This design was run with modified .lib files in place of the original ASAP7 PDK's. Gate delays, capacitances and power were changed (see the excerpt below), so these are not the results of the original ASAP7. The PDK's .lef, .gds and wire RC files are unchanged.

$ cat config.mk
export PLATFORM = asap7
export DESIGN_NAME = recon_feeder
export DESIGN_NICKNAME = d
export VERILOG_FILES = /design/src/rtl/recon_pkg.sv /design/src/rtl/recon_fifo.sv /design/src/rtl/recon_feeder.sv
export SDC_FILE = /design/constraint.sdc
export NUM_CORES = 1
export LEC_CHECK = 0
export BUFFER_PORTS_ARGS = -buffer_cell BUFx2_ASAP7_75t_R
export CORE_MARGIN = 3
export CORE_UTILIZATION = 30
export CORNER = WC
export CTS_CLUSTER_SIZE = 40
export DETAILED_ROUTE_END_ITERATION = 10
export GPL_TIMING_DRIVEN = 1
export PLACE_DENSITY_LB_ADDON = 0.15
export SLEW_MARGIN = 20
export SYNTH_ARGS = -nofsm -noshare
export SYNTH_HDL_FRONTEND = slang
export SYNTH_SLANG_ARGS = --single-unit
export WC_NLDM_LIB_FILES = /design/modified/asap7sc7p5t_AO_RVT_SS_nldm_211120.lib /design/modified/asap7sc7p5t_INVBUF_RVT_SS_nldm_220122.lib /design/modified/asap7sc7p5t_OA_RVT_SS_nldm_211120.lib /design/modified/asap7sc7p5t_SIMPLE_RVT_SS_nldm_211120.lib /design/modified/asap7sc7p5t_SEQ_RVT_SS_nldm_220123.lib
$ cat constraint.sdc
# times in ps, capacitances in fF
create_clock -name clk -period 400 [get_ports clk]
set_input_delay 80 -clock clk [delete_from_list [all_inputs] [get_ports clk]]
set_output_delay 80 -clock clk [all_outputs]
set_load 10 [all_outputs]
$ cat src/rtl/recon_pkg.sv
// recon_pkg: shared types and defaults for the reconvergent-stage feeder.
// Holds VEC_W, RECON_LAT and the {a,b,c,d,e} operand struct.
package recon_pkg;

  localparam int VEC_W     = 5;
  localparam int RECON_LAT = 2;

  typedef struct packed {
    logic a;
    logic b;
    logic c;
    logic d;
    logic e;
  } recon_vec_t;

endpackage

$ cat src/rtl/recon_fifo.sv
// recon_fifo: plain sync FIFO, no handshake (caller gates push/pop).
// Ports: clk, rst, push, din, pop, head, count.
module recon_fifo #(
  parameter int DEPTH = 4,
  parameter int W     = 5
) (
  input  logic                       clk,
  input  logic                       rst,
  input  logic                       push,
  input  logic [W-1:0]               din,
  input  logic                       pop,
  output logic [W-1:0]               head,
  output logic [$clog2(DEPTH+1)-1:0] count
);

  localparam int AW = $clog2(DEPTH);
  localparam int CW = $clog2(DEPTH+1);

  logic [W-1:0]  mem [DEPTH];
  logic [AW-1:0] wptr;
  logic [AW-1:0] rptr;

  assign head = mem[rptr];

  always_ff @(posedge clk) begin
    if (push) mem[wptr] <= din;
  end

  // Power-of-two depth: pointers wrap naturally.
  always_ff @(posedge clk or posedge rst) begin
    if (rst) begin
      wptr  <= '0;
      rptr  <= '0;
      count <= '0;
    end else begin
      if (push) wptr <= wptr + AW'(1);
      if (pop)  rptr <= rptr + AW'(1);
      unique case (1'b1)
        push && !pop: count <= count + CW'(1);
        pop && !push: count <= count - CW'(1);
        default:      count <= count;
      endcase
    end
  end

endmodule

$ cat src/rtl/recon_feeder.sv
// recon_feeder: buffers operand vectors, issues them on a..e, tags results.
// Ports: in_* handshake, issue_en, a..e, x_in, out_*, count, res_cnt.
// RECON_FEEDER_HOLD_EN: a..e hold last issue instead of returning to 0.
module recon_feeder
  import recon_pkg::*;
#(
  parameter int DEPTH = 4,
  parameter int LAT   = RECON_LAT,
  parameter int CNT_W = 16
) (
  input  logic                       clk,
  input  logic                       rst,
  input  logic                       in_valid,
  output logic                       in_ready,
  input  logic [VEC_W-1:0]           in_vec,
  input  logic                       issue_en,
  output logic                       a,
  output logic                       b,
  output logic                       c,
  output logic                       d,
  output logic                       e,
  input  logic                       x_in,
  output logic                       out_valid,
  output logic                       out_data,
  output logic [$clog2(DEPTH+1)-1:0] count,
  output logic [CNT_W-1:0]           res_cnt
);

  localparam int CW = $clog2(DEPTH+1);

  logic       push;
  logic       pop;
  recon_vec_t head;
  recon_vec_t opnd;
  logic [LAT-1:0] issue_v;

  assign in_ready = (count != CW'(DEPTH));
  assign push     = in_valid && in_ready;
  assign pop      = issue_en && (count != '0);

  recon_fifo #(
    .DEPTH (DEPTH),
    .W     (VEC_W)
  ) u_fifo (
    .clk   (clk),
    .rst   (rst),
    .push  (push),
    .din   (in_vec),
    .pop   (pop),
    .head  (head),
    .count (count)
  );

  always_ff @(posedge clk or posedge rst) begin
    if (rst) begin
      opnd <= '0;
`ifdef RECON_FEEDER_HOLD_EN
    end else if (pop) begin
      opnd <= head;
`else
    end else begin
      opnd <= pop ? head : '0;
`endif
    end
  end

  assign {a, b, c, d, e} = opnd;

  // issue_v[0] marks the edge a..e change; out_valid is the register
  // aligned with the stage's output register, LAT edges after issue.
  always_ff @(posedge clk or posedge rst) begin
    if (rst) begin
      issue_v   <= '0;
      out_valid <= 1'b0;
    end else begin
      issue_v[0] <= pop;
      for (int i = 1; i < LAT; i++) issue_v[i] <= issue_v[i-1];
      out_valid <= issue_v[LAT-1];
    end
  end

  assign out_data = x_in;

  always_ff @(posedge clk or posedge rst) begin
    if (rst) begin
      res_cnt <= '0;
    end else if (out_valid && (res_cnt != '1)) begin
      res_cnt <= res_cnt + CNT_W'(1);
    end
  end

endmodule

$ cat asap7_excerpts/config.mk
# Some lines of asap7/config.mk
# A value set with ?= is a default, which the design's own settings replace.
export DONT_USE_CELLS          = *x1p*_ASAP7* *xp*_ASAP7*
export DONT_USE_CELLS          += SDF* ICG*
export IO_PLACER_H             ?= M4
export IO_PLACER_V             ?= M5
export MIN_ROUTING_LAYER       ?= M2
export MIN_CLK_ROUTING_LAYER   ?= M4
export MAX_ROUTING_LAYER       ?= M7
$ cat asap7_excerpts/tech.lef
# Some lines of asap7/lef/asap7_tech_1x_201209.lef
LAYER M1
  TYPE ROUTING ;
  DIRECTION VERTICAL ;
  PITCH 0.036 ;
  WIDTH 0.018 ;
END M1
LAYER M2
  TYPE ROUTING ;
  DIRECTION HORIZONTAL ;
  WIDTH 0.018 ;
  PITCH 0.045 0.036 ;
END M2
LAYER M3
  TYPE ROUTING ;
  DIRECTION VERTICAL ;
  PITCH 0.036 ;
  WIDTH 0.018 ;
END M3
LAYER M4
  TYPE ROUTING ;
  DIRECTION HORIZONTAL ;
  PITCH 0.048 ;
  WIDTH 0.024 ;
END M4
LAYER M5
  TYPE ROUTING ;
  DIRECTION VERTICAL ;
  PITCH 0.048 ;
  WIDTH 0.024 ;
END M5
LAYER M6
  TYPE ROUTING ;
  DIRECTION HORIZONTAL ;
  PITCH 0.064 ;
  WIDTH 0.032 ;
END M6
LAYER M7
  TYPE ROUTING ;
  DIRECTION VERTICAL ;
  PITCH 0.064 ;
  WIDTH 0.032 ;
  TYPE ROUTING ;
  DIRECTION VERTICAL ;
END M7
# Some lines of asap7/lef/asap7sc7p5t_28_R_1x_220121a.lef
SITE asap7sc7p5t
  CLASS CORE ;
  SIZE 0.054 BY 0.270 ;
END asap7sc7p5t
$ cat asap7_excerpts/setRC.tcl
# Some lines of asap7/setRC.tcl
# Resistance in kohm and capacitance in fF, per um of wire. Final timing uses extracted values instead.
set_layer_rc -layer M2 -resistance 4.62311E-02 -capacitance 1.84542E-01
set_layer_rc -layer M3 -resistance 3.63251E-02 -capacitance 1.53955E-01
set_layer_rc -layer M4 -resistance 2.03083E-02 -capacitance 1.89434E-01
set_layer_rc -layer M5 -resistance 1.93005E-02 -capacitance 1.71593E-01
set_layer_rc -layer M6 -resistance 1.18619E-02 -capacitance 1.76146E-01
set_layer_rc -layer M7 -resistance 1.25311E-02 -capacitance 1.47030E-01
set_wire_rc -signal -resistance 3.23151E-02 -capacitance 1.73323E-01
set_wire_rc -clock -resistance 5.13971E-02 -capacitance 1.44549E-01
$ cat asap7_excerpts/modified/cells.lib
/* modified .lib (not the original values) */
/* Excerpt of the modified library that the flow read. Cells: for some kinds of gate, the type with
   the most instances after synthesis of run 1. Some cells of the worst setup path after synthesis
   of run 1 are included. Some of that path's arcs have their delay table, with only the index
   points near the path's slews and loads. The other tables are samples, cut to their first index
   points. All files have the units and conditions of the first. Other cells, attributes and tables
   are omitted. */
/* /design/modified/asap7sc7p5t_AO_RVT_SS_nldm_211120.lib (modified) */
library (asap7sc7p5t_AO_RVT_SS_nldm_211120) {
  delay_model : table_lookup;
  capacitive_load_unit (1,ff);
  leakage_power_unit : "1pW";
  time_unit : "1ps";
  voltage_unit : "1V";
  nom_voltage : 0.63;
  lu_table_template (delay_template_7x7_x1) {
    variable_1 : input_net_transition;
    variable_2 : total_output_net_capacitance;
  }
  power_lut_template (power_template_7x7_x1) {
    variable_1 : input_transition_time;
    variable_2 : total_output_net_capacitance;
  }
  cell (AO21x1_ASAP7_75t_R) {
    area : 0.08748;
    leakage_power () {
      value : 1340.28;
    }
    pin (Y) {
      direction : output;
      function : "(A1 * A2) + (B)";
      max_capacitance : 46.08;
      timing () {
        related_pin : "A1";
        timing_sense : positive_unate;
        timing_type : combinational;
        cell_rise (delay_template_7x7_x1) {
          index_1 ("5, 10");
          index_2 ("0.72, 1.44");
          values ( \
            "14.7182, 17.8502", \
            "15.4714, 18.6052" \
          );
        }
      }
      internal_power () {
        related_pin : "B";
        when : "(!A1 * !A2)";
        rise_power (power_template_7x7_x1) {
          index_1 ("5, 10");
          index_2 ("0.72, 1.44");
          values ( \
            "0.112292, 0.115975", \
            "0.109039, 0.112865" \
          );
        }
      }
    }
    pin (A1) {
      direction : input;
      capacitance : 0.725453;
    }
    pin (A2) {
      direction : input;
      capacitance : 0.744835;
    }
    pin (B) {
      direction : input;
      capacitance : 0.746089;
    }
  }
}
/* /design/modified/asap7sc7p5t_INVBUF_RVT_SS_nldm_220122.lib (modified) */
library (asap7sc7p5t_INVBUF_RVT_SS_nldm_211120) {
  lu_table_template (delay_template_7x7_x1) {
    variable_1 : input_net_transition;
    variable_2 : total_output_net_capacitance;
  }
  cell (BUFx3_ASAP7_75t_R) {
    area : 0.08748;
    leakage_power () {
      value : 1414.42;
    }
    pin (Y) {
      direction : output;
      function : "A";
      max_capacitance : 92.16;
      timing () {
        related_pin : "A";
        timing_sense : positive_unate;
        timing_type : combinational;
        cell_rise (delay_template_7x7_x1) {
          index_1 ("5, 10, 20");
          index_2 ("1.44, 2.88, 5.76");
          values ( \
            "20.9639, 24.6257, 31.1161", \
            "22.6833, 26.3294, 32.8324", \
            "26.3288, 29.9508, 36.4447" \
          );
        }
      }
    }
    pin (A) {
      direction : input;
      capacitance : 0.758142;
    }
  }
  cell (INVx1_ASAP7_75t_R) {
    area : 0.04374;
    leakage_power () {
      value : 473.796;
    }
    pin (Y) {
      direction : output;
      function : "!A";
      max_capacitance : 46.08;
      timing () {
        related_pin : "A";
        timing_sense : negative_unate;
        timing_type : combinational;
        cell_rise (delay_template_7x7_x1) {
          index_1 ("5, 10, 20");
          index_2 ("0.72, 1.44, 2.88");
          values ( \
            "8.14754, 11.9911, 19.5805", \
            "9.59851, 13.4686, 21.0667", \
            "12.4722, 16.4236, 24.0388" \
          );
        }
      }
    }
    pin (A) {
      direction : input;
      capacitance : 0.763971;
    }
  }
}
/* /design/modified/asap7sc7p5t_OA_RVT_SS_nldm_211120.lib (modified) */
library (asap7sc7p5t_OA_RVT_SS_nldm_211120) {
  lu_table_template (delay_template_7x7_x1) {
    variable_1 : input_net_transition;
    variable_2 : total_output_net_capacitance;
  }
  cell (OA211x2_ASAP7_75t_R) {
    area : 0.11664;
    leakage_power () {
      value : 1257.04;
    }
    pin (Y) {
      direction : output;
      function : "(A1 * B * C) + (A2 * B * C)";
      max_capacitance : 92.16;
      timing () {
        related_pin : "A1";
        timing_sense : positive_unate;
        timing_type : combinational;
        cell_rise (delay_template_7x7_x1) {
          index_1 ("5, 10");
          index_2 ("1.44, 2.88");
          values ( \
            "27.2404, 31.938", \
            "28.2394, 32.9255" \
          );
        }
      }
    }
    pin (A1) {
      direction : input;
      capacitance : 0.475144;
    }
    pin (A2) {
      direction : input;
      capacitance : 0.505473;
    }
    pin (B) {
      direction : input;
      capacitance : 0.383189;
    }
    pin (C) {
      direction : input;
      capacitance : 0.393914;
    }
  }
}
/* /design/modified/asap7sc7p5t_SIMPLE_RVT_SS_nldm_211120.lib (modified) */
library (asap7sc7p5t_SIMPLE_RVT_SS_nldm_211120) {
  lu_table_template (delay_template_7x7_x1) {
    variable_1 : input_net_transition;
    variable_2 : total_output_net_capacitance;
  }
  power_lut_template (power_template_7x7_x1) {
    variable_1 : input_transition_time;
    variable_2 : total_output_net_capacitance;
  }
  cell (AND3x1_ASAP7_75t_R) {
    area : 0.08748;
    leakage_power () {
      value : 678.51;
    }
    pin (Y) {
      direction : output;
      function : "(A * B * C)";
      max_capacitance : 46.08;
      timing () {
        related_pin : "A";
        timing_sense : positive_unate;
        timing_type : combinational;
        cell_rise (delay_template_7x7_x1) {
          index_1 ("5, 10, 20");
          index_2 ("0.72, 1.44");
          values ( \
            "28.1558, 33.2778", \
            "29.2186, 34.3104", \
            "31.6548, 36.7615" \
          );
        }
      }
    }
    pin (A) {
      direction : input;
      capacitance : 0.510261;
    }
    pin (B) {
      direction : input;
      capacitance : 0.475354;
    }
    pin (C) {
      direction : input;
      capacitance : 0.474619;
    }
  }
  cell (NAND2x1_ASAP7_75t_R) {
    area : 0.08748;
    leakage_power () {
      value : 438.557;
    }
    pin (Y) {
      direction : output;
      function : "(!A) + (!B)";
      max_capacitance : 46.08;
    }
    pin (A) {
      direction : input;
      capacitance : 1.00814;
    }
    pin (B) {
      direction : input;
      capacitance : 1.00764;
    }
  }
  cell (NAND2x2_ASAP7_75t_R) {
    area : 0.1458;
    pin (Y) {
      direction : output;
      function : "(!A) + (!B)";
      max_capacitance : 92.16;
      timing () {
        related_pin : "B";
        timing_sense : negative_unate;
        timing_type : combinational;
        cell_rise (delay_template_7x7_x1) {
          index_1 ("20, 40");
          index_2 ("1.44, 2.88, 5.76");
          values ( \
            "19.6541, 24.9706, 35.6262", \
            "25.8284, 32.831, 43.8281" \
          );
        }
      }
    }
    pin (A) {
      direction : input;
      capacitance : 1.95243;
    }
    pin (B) {
      direction : input;
      capacitance : 2.08294;
    }
  }
  cell (NOR2x1_ASAP7_75t_R) {
    area : 0.08748;
    leakage_power () {
      value : 960.296;
    }
    pin (Y) {
      direction : output;
      function : "(!A * !B)";
      max_capacitance : 46.08;
      timing () {
        related_pin : "A";
        timing_sense : negative_unate;
        timing_type : combinational;
        cell_rise (delay_template_7x7_x1) {
          index_1 ("5, 10, 20");
          index_2 ("0.72, 1.44, 2.88");
          values ( \
            "10.1796, 13.5742, 20.2893", \
            "11.3711, 14.7908, 21.5335", \
            "13.4336, 16.8789, 23.6626" \
          );
        }
      }
    }
    pin (A) {
      direction : input;
      capacitance : 1.02482;
    }
    pin (B) {
      direction : input;
      capacitance : 1.04166;
    }
  }
  cell (OR4x1_ASAP7_75t_R) {
    area : 0.10206;
    leakage_power () {
      value : 557.793;
    }
    pin (Y) {
      direction : output;
      function : "(A) + (B) + (C) + (D)";
      max_capacitance : 46.08;
      timing () {
        related_pin : "A";
        timing_sense : positive_unate;
        timing_type : combinational;
        cell_fall (delay_template_7x7_x1) {
          index_1 ("40, 80");
          index_2 ("2.88, 5.76, 11.52");
          values ( \
            "47.8525, 58.7223, 77.9474", \
            "54.5732, 65.4706, 84.734" \
          );
        }
      }
      timing () {
        related_pin : "D";
        timing_sense : positive_unate;
        timing_type : combinational;
        cell_fall (delay_template_7x7_x1) {
          index_1 ("20, 40, 80");
          index_2 ("2.88, 5.76");
          values ( \
            "49.4767, 60.3448", \
            "51.5478, 62.4155", \
            "55.1875, 66.118" \
          );
        }
      }
    }
    pin (A) {
      direction : input;
      capacitance : 0.725724;
    }
    pin (B) {
      direction : input;
      capacitance : 0.667943;
    }
    pin (C) {
      direction : input;
      capacitance : 0.662667;
    }
    pin (D) {
      direction : input;
      capacitance : 0.687679;
    }
  }
  cell (OR5x2_ASAP7_75t_R) {
    area : 0.13122;
    pin (Y) {
      direction : output;
      function : "(A) + (B) + (C) + (D) + (E)";
      max_capacitance : 92.16;
      timing () {
        related_pin : "D";
        timing_sense : positive_unate;
        timing_type : combinational;
        cell_fall (delay_template_7x7_x1) {
          index_1 ("20, 40");
          index_2 ("1.44, 2.88");
          values ( \
            "57.6469, 62.9294", \
            "59.7804, 65.0761" \
          );
        }
      }
    }
    pin (A) {
      direction : input;
      capacitance : 0.631915;
    }
    pin (B) {
      direction : input;
      capacitance : 0.566016;
    }
    pin (C) {
      direction : input;
      capacitance : 0.563852;
    }
    pin (D) {
      direction : input;
      capacitance : 0.566922;
    }
    pin (E) {
      direction : input;
      capacitance : 0.616383;
    }
  }
  cell (TIEHIx1_ASAP7_75t_R) {
    area : 0.04374;
    leakage_power () {
      value : 0.462693;
    }
    pin (H) {
      direction : output;
      function : "1";
    }
  }
  cell (XNOR2x2_ASAP7_75t_R) {
    area : 0.16038;
    leakage_power () {
      value : 1967.98;
    }
    pin (Y) {
      direction : output;
      function : "(A * B) + (!A * !B)";
      max_capacitance : 92.16;
      timing () {
        related_pin : "A";
        timing_sense : positive_unate;
        timing_type : combinational;
        when : "B";
        cell_rise (delay_template_7x7_x1) {
          index_1 ("5, 10, 20");
          index_2 ("1.44, 2.88");
          values ( \
            "22.5581, 26.7212", \
            "23.4943, 27.6589", \
            "25.3394, 29.4964" \
          );
        }
      }
      internal_power () {
        related_pin : "B";
        when : "!A";
        rise_power (power_template_7x7_x1) {
          index_1 ("5, 10");
          index_2 ("1.44, 2.88");
          values ( \
            "0.360565, 0.365709", \
            "0.357266, 0.362301" \
          );
        }
      }
    }
    pin (A) {
      direction : input;
      capacitance : 0.902191;
    }
    pin (B) {
      direction : input;
      capacitance : 0.858791;
    }
  }
}
/* /design/modified/asap7sc7p5t_SEQ_RVT_SS_nldm_220123.lib (modified) */
library (asap7sc7p5t_SEQ_RVT_SS_nldm_220123) {
  lu_table_template (delay_template_7x7) {
    variable_1 : input_net_transition;
    variable_2 : total_output_net_capacitance;
  }
  power_lut_template (passive_power_template_7x1) {
    variable_1 : input_transition_time;
  }
  cell (DFFASRHQNx1_ASAP7_75t_R) {
    area : 0.37908;
    leakage_power () {
      value : 1721.89;
    }
    pin (QN) {
      direction : output;
      function : "IQN";
      max_capacitance : 46.08;
      timing () {
        related_pin : "CLK";
        timing_sense : non_unate;
        timing_type : rising_edge;
        cell_fall (delay_template_7x7) {
          index_1 ("5, 10");
          index_2 ("2.88, 5.76, 11.52");
          values ( \
            "83.1152, 99.5552, 125.688", \
            "84.6, 101.029, 127.19" \
          );
        }
      }
    }
    pin (CLK) {
      direction : input;
      capacitance : 0.412283;
      internal_power () {
        when : "(!D * !RESETN * !SETN * !QN)";
        rise_power (passive_power_template_7x1) {
          index_1 ("5, 10, 20");
          values ( \
            "0.169814, 0.168557, 0.166565" \
          );
        }
      }
    }
    pin (D) {
      direction : input;
      capacitance : 0.50142;
    }
    pin (RESETN) {
      direction : input;
      capacitance : 0.668824;
    }
    pin (SETN) {
      direction : input;
      capacitance : 0.975089;
    }
    ff (IQN,IQNN) {
      clear : "!SETN";
      clocked_on : "CLK";
      next_state : "!D";
      preset : "!RESETN";
    }
  }
}
(results with the modified .lib)
== Cells and area after synthesis of run 1, for the excerpt's cell types ==
{| class="wikitable"
|+ Cells by type
! cell type !! count !! area of all instances (µm²)
|-
| INVx1 || 44 || 1.925
|-
| DFFASRHQNx1 || 31 || 11.751
|-
| AO21x1 || 25 || 2.187
|-
| NOR2x1 || 17 || 1.487
|-
| XNOR2x2 || 15 || 2.406
|-
| OA211x2 || 14 || 1.633
|-
| AND3x1 || 13 || 1.137
|-
| NAND2x1 || 13 || 1.137
|-
| OR4x1 || 10 || 1.021
|-
| BUFx3 || 5 || 0.437
|-
| NAND2x2 || 1 || 0.146
|-
| OR5x2 || 1 || 0.131
|-
| TIEHIx1 || 1 || 0.044
|-
| other types (17) || 58 || 10.177
|-
| total || 248 || 35.619
|}

== Worst setup path after synthesis of run 1, arc by arc ==
No wires, ideal clock.

* Kind: reg2reg
* Clock arrival at the launching flip-flop: 0.0 ps

{| class="wikitable"
|+ Arcs
! cell type !! arc !! edge in and out !! input transition (ps) !! load (fF) !! cell delay (ps) !! output arrival (ps)
|-
| DFFASRHQNx1 || CLK -> QN || rise -> fall || 0.0 || 4.09 || 88.5 || 88.5
|-
| OR4x1 || A -> Y || fall -> fall || 57.1 || 4.21 || 55.7 || 144.3
|-
| OR4x1 || D -> Y || fall -> fall || 37.1 || 3.54 || 53.7 || 198.0
|-
| OR5x2 || D -> Y || fall -> fall || 32.9 || 2.08 || 61.4 || 259.4
|-
| NAND2x2 || B -> Y || fall -> rise || 23.7 || 0.50 || 17.1 || 276.5
|}

* Arrival time: 276.5 ps
* Data required time: 369.5 ps
* Slack: 93.0 ps

(results with the modified .lib)
==> results of run 1 <==
[cell type report]
class	instances	area, um2	area share [%]
clock buffers	8	0.773	1.84
inverters	45	1.98	4.72
repair buffers	41	3.00	7.16
flip-flops and latches	51	17.6	41.9
tie cells	31	1.36	3.23
well taps	78	2.27	5.42
multi-input cells	140	15.0	35.7
[final timing paths]
kind | start | endpoint | cells past startpoint
max | u_fifo.count[0] | in_ready | 3
min | in_vec[1] | u_fifo.mem[3][1] | 2
max reg2reg | res_cnt[0] | res_cnt[15] | 4
min reg2reg | issue_v[1] | out_valid | 1
max in group asynchronous | rst | issue_v[1] | 3
min in group asynchronous | rst | e | 3
[cell usage after synthesis, drive strengths merged (2+ instances only)]
master,instances
NOR2,18
AND2,2
OR5,3
AO21,25
NAND2,14
OR3,6
XNOR2,18
DFFASRHQN,31
OR4,11
AND3,13
INV,45
DFFHQN,20
OA211,14
OA21,10
AOI211,3
BUF,11
[cells in the final DEF (no fill, tap or decap), drive strengths merged]
cell type / count
AND2: 2
AND3: 13
AO21: 25
AO222: 1
AOI21: 1
AOI211: 3
BUF: 49
DFFASRHQN: 31
DFFHQN: 20
INV: 45
NAND2: 14
NOR2: 18
OA21: 10
OA211: 14
OR2: 1
OR3: 6
OR4: 11
OR5: 3
TIEHI: 31
XNOR2: 18
[power groups by stage]
stage               sequential, mW  combinational (mW)  clock, mW
global route                 0.197               0.302     0.0647
floorplan                    0.184               0.259          0
CTS                          0.194               0.287     0.0614
global placement             0.198               0.281          0
detailed placement           0.198               0.282          0
finish                       0.193               0.288     0.0584
[state kept, by name, indices dropped and copies added (netlist names)]
name          cells
d                 1
u_fifo.wptr       2
a                 1
out_valid         1
u_fifo.rptr       2
issue_v           2
b                 1
u_fifo.mem       20
c                 1
res_cnt          16
e                 1
u_fifo.count      3
[metrics by stage]
stage	cells	instance area, um2
2_1_floorplan	278	36.9
3_3_place_gp	381	40.8
3_5_place_dp	381	40.8
4_1_cts	391	41.8
5_1_grt	394	42.0
6_report	394	42.0
[layer usage]
metal  share of wire [%]  vias up  global-route usage, %
M1                     -      909                      -
M3                    48       64                   6.00
M2                    41     1262                   6.44
M7                     0        -                      0
M5                   4.8        0                   1.21
M6                     0        0                      0
M4                   6.3       34                   1.23
[critical path, delay by kind of cell (launching register included)]
family	cells	cell delay (ps)
buffers and inverters	1	54
DFF	1	99
and+or+nand+nor	2	69
[cells by family (layout without fill, tap and decap cells)]
| logic type | count (synthesis) | after routing | synth area share (%) |
|---|---|---|---|
| other | 1 | 31 | 0.123 |
| buffers and inverters | 56 | 94 | 8.56 |
| DFF | 51 | 51 | 49.4 |
| AOI/OAI and AO/OA | 54 | 54 | 15.9 |
| xor gates and xnor gates | 18 | 18 | 8.23 |
| and+or+nand+nor | 68 | 68 | 17.8 |
[what timing repair did]
action                     in CTS  in global routing
setup buffers                   2                  3
pin swaps                       1                  1
setup endpoints to repair       1                  1
gates resized for setup         1                  0
cloned                          0                  0
==> flow_summary.ini, run 1 <==
[setup_path]
slowest_stage = DFFASRHQNx1
cp-end-kind = output pin
path_max_fanout = 5
path_class = reg -> out
crit_required_ps = 320
r2r_slack_ps = 80
max_stage_delay_ps = 99
worst_ep_arrival_time_ps = 305
critPathLaunchType = register
crit_chain = NAND2x2 -> OR2x2 -> BUFx2

[place]
dp_slack_ps = 73.1
gp_congestion = 0.509
dp_hpwl_um = 513
portBuffers = 34

[global_route]
grt_pass1_wl_mm = 1.11
grt_max_degree = 32
grt-ovfl-total = 0
first_global_vias = 2127
track_usage_pct = 3.06

[timing]
finalSetupViolCount = 0
setup_slack_ps = 14.7
fmax_mhz = 2600
final.period_utilization_pct = 96.3
tightest_slew_ps = 139
timing.final.crit_period_ps = 385
worst_slew_margin_rel_pct = 56.6
fin_tns_setup_ps = 0
timing.hold.ws_ps = 22.1
slew_viol_final = 0
hold_viol = 0
finalClockSkew_ps = 6.10
rsz0062_at_grt = no

[clock_network]
clock_sinks = 51
cts_tree = built
h-tree-depth = 2
clkLatencyLatePin_ps = 83
cts_buffers = 5
cts.path.max_buffers = 2
cts_hold_buf = 0
clkTransAtPathRegs_ps = 40
root_buffer = BUFx4

[finish]
drive_above_1_share_pct = 31.3
area_growth_pct = 17.8
fillers = 600
finalNetCount = 325
num_antenna_cells = 0
fin_util_pct = 36.7

[synthesis]
ys_async_sr_fraction_pct = 60.8
yosysTopAreaCell = DFFASRHQNx1
synthTopCellsByArea = DFFASRHQNx1 33%, DFFHQNx1 16%, XNOR2x2 6.8%, AO21x1 6.1%, INVx1 5.4%
yosys_warnings = 1
syn_area_per_cell_um2 = 0.144
synthDistinctLibCells = 30
synth_top_area_share_pct = 33.0
synthFlopType = DFFASRHQNx1
synth_seq_cells = 51
yosysSeqAreaShare_pct = 49.4
synth_area_um2 = 35.6
netlist_instances = 248

[pwr]
p_int_mw = 0.298
total_power_mw = 0.539
switchingPower_mw = 0.241
seqPwrFrac_pct = 35.8
ir_drop_v = 0.00415
combinationalPowerShare_pct = 53.3
powerDensity_nw_per_um2 = 12800
switching_share_pct = 44.8
pwr-share-clk_pct = 10.8
power.leakage_nw = 219

[drt]
dr.first_iter.drc_count = 48
drt-total-wl_um = 712
wl_m3_um = 342
postRouteAntennaNets = 0
m2_length_um = 289
wl_m4_um = 45
via_per_inst = 5.76
dr.pass1.iters = 3
wl_per_cell_um = 1.81
vias = 2269
route.detailed.drc = 0

[floorplanning]
core.rowCount = 39
core-area_um2 = 114
start_util_pct = 31.2
dieArea_um2 = 285
die_w_um = 16.9
ios = 37
die_h_um = 16.9

[flow_run]
cap_viol_max_count = 0

[status]
status = completed

[hold_path]
hold_path_class = in -> reg
No activity file was read; power rests on OpenSTA's default activity.
==> run 2, diff against run 1 <==
- CORE_MARGIN: 3 -> 1.5
- CORE_UTILIZATION: 30 -> 35
(results with the modified .lib)
==> flow_summary.ini, run 2 (synthesized netlist as in run 1, its figures left out) <==
[floorplanning]
ios = 37
start_util_pct = 36.5
core.rowCount = 36
dieArea_um2 = 171
core-area_um2 = 97.6
die_w_um = 13.1
die_h_um = 13.1

[pwr]
combinationalPowerShare_pct = 53.6
pwr-share-clk_pct = 10.1
switchingPower_mw = 0.241
powerDensity_nw_per_um2 = 12800
seqPwrFrac_pct = 36.3
switching_share_pct = 45.3
total_power_mw = 0.531
power.leakage_nw = 217
p_int_mw = 0.290
ir_drop_v = 0.00476

[finish]
area_growth_pct = 16.7
num_antenna_cells = 0
largest_reg_flops = 20
finalNetCount = 323
drive_above_1_share_pct = 30.9
design_area_um2 = 41.6
final_common_cell = INVx1
fillers = 535
layout_common_cells = 44 x INVx1, 43 x BUFx2, 31 x DFFASRHQNx1, 31 x TIEHIx1, 25 x AO21x1
largest_registers = u_fifo.mem (20), res_cnt (16), u_fifo.count (3)
top_register = u_fifo.mem

[status]
status = completed

[drt]
drt-total-wl_um = 617
postRouteAntennaNets = 0
route.detailed.drc = 0
vias = 2229
dr.first_iter.drc_count = 67
via_per_inst = 5.77
dr.pass1.iters = 3
wl_per_cell_um = 1.60

[timing]
fmax_mhz = 2600
worst_slew_margin_rel_pct = 37.1
fin_tns_setup_ps = 0
timing.final.crit_period_ps = 384
finalClockSkew_ps = 11.0
finalSetupViolCount = 0
final.period_utilization_pct = 96.1
rsz0062_at_grt = no
hold_viol = 0
slew_viol_final = 0
tightest_slew_ps = 201

[global_route]
grt-ovfl-total = 0
first_global_vias = 2085
grt_pass1_wl_mm = 1.00
grt_max_degree = 32
track_usage_pct = 4.57

[clock_network]
cts.path.max_buffers = 2
clkTransAtPathRegs_ps = 68
cts_buffers = 5
clock_sinks = 51
h-tree-depth = 2
cts_tree = built
root_buffer = BUFx2
clkLatencyLatePin_ps = 86

[hold_path]
hold_path_class = in -> reg

[setup_path]
path_class = reg -> out
cpLargestDelayFamily = buffers and inverters
max_stage_delay_ps = 98
critPathLaunchType = register
path_max_fanout = 4
worst_ep_arrival_time_ps = 304
worst-path-buf-inv = 3
cp-end-kind = output pin
crit_required_ps = 320
crit_chain = BUFx3 -> INVx1 -> BUFx2
slowest_stage = DFFASRHQNx1

[flow_run]
cap_viol_max_count = 0

[place]
dpl_cell_area_um2 = 40.6
gp_congestion = 0.511
portBuffers = 34
dp_hpwl_um = 447
## run 2: cell type report
cell class,count,area [um2],share of cell area [%]
Sequential cell,51,17.6,42.3
Multi-Input combinational cell,140,15.0,36.1
Timing Repair Buffer,39,2.87,6.91
Tap cell,72,2.10,5.05
Inverter,45,1.98,4.77
Tie cell,31,1.36,3.26
Clock buffer,7,0.583,1.40
Clock inverter,1,0.0729,0.175
## run 2: routing by layer
layer | GRT usage (%) | part of all wire, % | wire length [um] | vias up
M7 | 0 | 0 | 0 | -
M1 | - | - | - | 905
M5 | 1.28 | 2.9 | 18 | 0
M4 | 1.82 | 6.3 | 39 | 21
M2 | 10.5 | 43 | 266 | 1235
M6 | 0 | 0 | 0 | 0
M3 | 8.82 | 47 | 292 | 68
## run 2: what timing repair did
action                     in CTS  in global routing
setup endpoints to repair       1                  1
hold buffers                    0                  0
gates resized for setup         1                  1
setup buffers                   3                  0
## run 2: path summary, 6_finish.rpt
| kind | from | end | slack [ps] | depth (start not counted) |
|---|---|---|---|---|
| max in group asynchronous | rst | res_cnt[2] | 285 | 3 |
| min in group asynchronous | rst | u_fifo.count[1] | 65 | 3 |
| min | in_vec[0] | u_fifo.mem[0][0] | 14 | 2 |
| max reg2reg | res_cnt[1] | res_cnt[15] | 77 | 4 |
| max | u_fifo.count[0] | count[0] | 16 | 3 |
| min reg2reg | issue_v[0] | issue_v[1] | 41 | 1 |
## run 2: metrics by stage
stage	util [%]	cells	worst slack, ps	hold WS (ps)
2_1_floorplan	-	278	93.0	54.0
3_3_place_gp	41.6	375	74.1	54.6
3_5_place_dp	41.6	375	72.1	54.4
4_1_cts	42.5	386	7.41	11.4
5_1_grt	42.6	386	1.46	7.26
6_report	42.6	386	15.7	14.5
## run 2: power by group through the flow
stage | Sequential, mW | Clock [mW] | Combinational [mW]
after floorplan | 0.184 | 0 | 0.259
after global placement | 0.198 | 0 | 0.277
after detailed placement | 0.198 | 0 | 0.279
after CTS | 0.193 | 0.0558 | 0.287
after global routing | 0.197 | 0.0587 | 0.298
final | 0.193 | 0.0537 | 0.285
==> run 3, diff against run 2 <==
- clock period: 400 -> 440 ps (I/O delays scaled with it)
(results with the modified .lib)
==> flow_summary.ini, run 3 (synthesized netlist as in run 1, its figures left out) <==
[finish]
layout_common_cells = 45 x INVx1, 40 x BUFx2, 31 x DFFASRHQNx1, 31 x TIEHIx1, 25 x AO21x1
num_antenna_cells = 0
largest_registers = u_fifo.mem (20), res_cnt (16), u_fifo.count (3)
area_growth_pct = 16.0
final_common_cell = INVx1
finalNetCount = 320
top_register = u_fifo.mem
fin_util_pct = 42.3
drive_above_1_share_pct = 29.9
largest_reg_flops = 20

[pwr]
powerDensity_nw_per_um2 = 11600
power.leakage_nw = 215
ir_drop_v = 0.00354

[flow_run]
cap_viol_max_count = 0

[setup_path]
critPathLaunchType = register
crit_chain = NAND2x2 -> OR2x2 -> BUFx2
path_max_fanout = 7
max_stage_delay_ps = 117
cp-end-kind = output pin
r2r_slack_ps = 112
cpLargestDelayFamily = flip-flops
worst_ep_arrival_time_ps = 334
slowest_stage = DFFASRHQNx1
worst-path-buf-inv = 1
crit_required_ps = 352
path_class = reg -> out

[place]
gp_congestion = 0.518
portBuffers = 34
dp_hpwl_um = 454
dp_slack_ps = 105

[floorplanning]
core-area_um2 = 97.6
ios = 37
die_h_um = 13.1
die_w_um = 13.1
core.rowCount = 36
dieArea_um2 = 171
start_util_pct = 36.5

[clock_network]
h-tree-depth = 2
root_buffer = BUFx2
cts_buffers = 5
clkTransAtPathRegs_ps = 67
cts.path.max_buffers = 2
clkLatencyLatePin_ps = 86
cts_tree = built
cts_hold_buf = 0
clock_sinks = 51

[global_route]
grt.m3_usage_pct = 8.16
grt_busiest_layer = M2
use_m2_pct = 10.4
track_usage_pct = 4.45
m4_usage_pct = 1.86
first_global_vias = 2052
grt-ovfl-total = 0
grt_max_degree = 21
grt_pass1_wl_um = 979

[timing]
fmax_mhz = 2370
finalSetupViolCount = 0
setup_slack_ps = 18.3
finalClockSkew_ps = 10.5
slew_viol_final = 0
timing.final.crit_period_ps = 422
fin_tns_setup_ps = 0
rsz0062_at_grt = no
worst_slew_margin_rel_pct = 57.4
final.period_utilization_pct = 95.8
timing.hold.ws_ps = 23.9
tightest_slew_ps = 136
hold_viol = 0

[drt]
dr.pass1.iters = 4
dr.first_iter.drc_count = 46
route.detailed.drc = 0
vias = 2208
wl_per_cell_um = 1.58
postRouteAntennaNets = 0
via_per_inst = 5.77
drt-total-wl_um = 604

[hold_path]
hold_path_class = in -> reg

[status]
status = completed
==> run 3: final cells by class <==
type,instances,area (um2)
tie,31,1.36
sequential,51,17.6
clock inverter,2,0.117
clock buffer,6,0.539
fill,531,56.3
tap,72,2.10
multi-input combinational,140,15.0
inverter,45,1.98
timing repair buffer,36,2.64
==> run 3: report_power, final <==
part / internal [mW] / switching (mW)
sequential: 0.134 / 0.0435
combinational: 0.112 / 0.139
clock: 0.0150 / 0.0332
total: 0.261 / 0.216
==> run 3: final timing paths <==
path                       cells after the start          endpoint             from
setup / recovery                               3          in_ready  u_fifo.count[1]
hold / removal                                 2  u_fifo.mem[3][2]        in_vec[2]
setup reg to reg                               4       res_cnt[15]       res_cnt[0]
hold reg to reg                                1         out_valid       issue_v[1]
max in group asynchronous                      3                 a              rst
min in group asynchronous                      2       res_cnt[12]              rst
==> run 3: stage by stage <==
step	instances	area, um2	power, mW
6_report	383	41.3	0.477
5_1_grt	383	41.3	0.498
4_1_cts	383	41.3	0.480
3_5_place_dp	375	40.6	0.433
3_3_place_gp	375	40.6	0.432
2_1_floorplan	278	36.9	0.403
==> run 3: worst reg2reg max path, delay by kind of cell (launching register included) <==
| kind | cells | stage delay (ps) |
|---|---|---|
| flip-flops | 1 | 108 |
| AND/OR/NAND/NOR | 4 | 196 |
==> run 3: layer usage <==
metal,routed length [um],share of wire [%]
M2,251,42
M3,276,46
M4,55,9.1
M5,20,3.3
M6,0,0
M7,0,0
==> run 3: timing repair <==
action,in CTS,in global routing
endpoints found under the setup margin,0,1
setup buffers,0,0
resized for setup,0,1
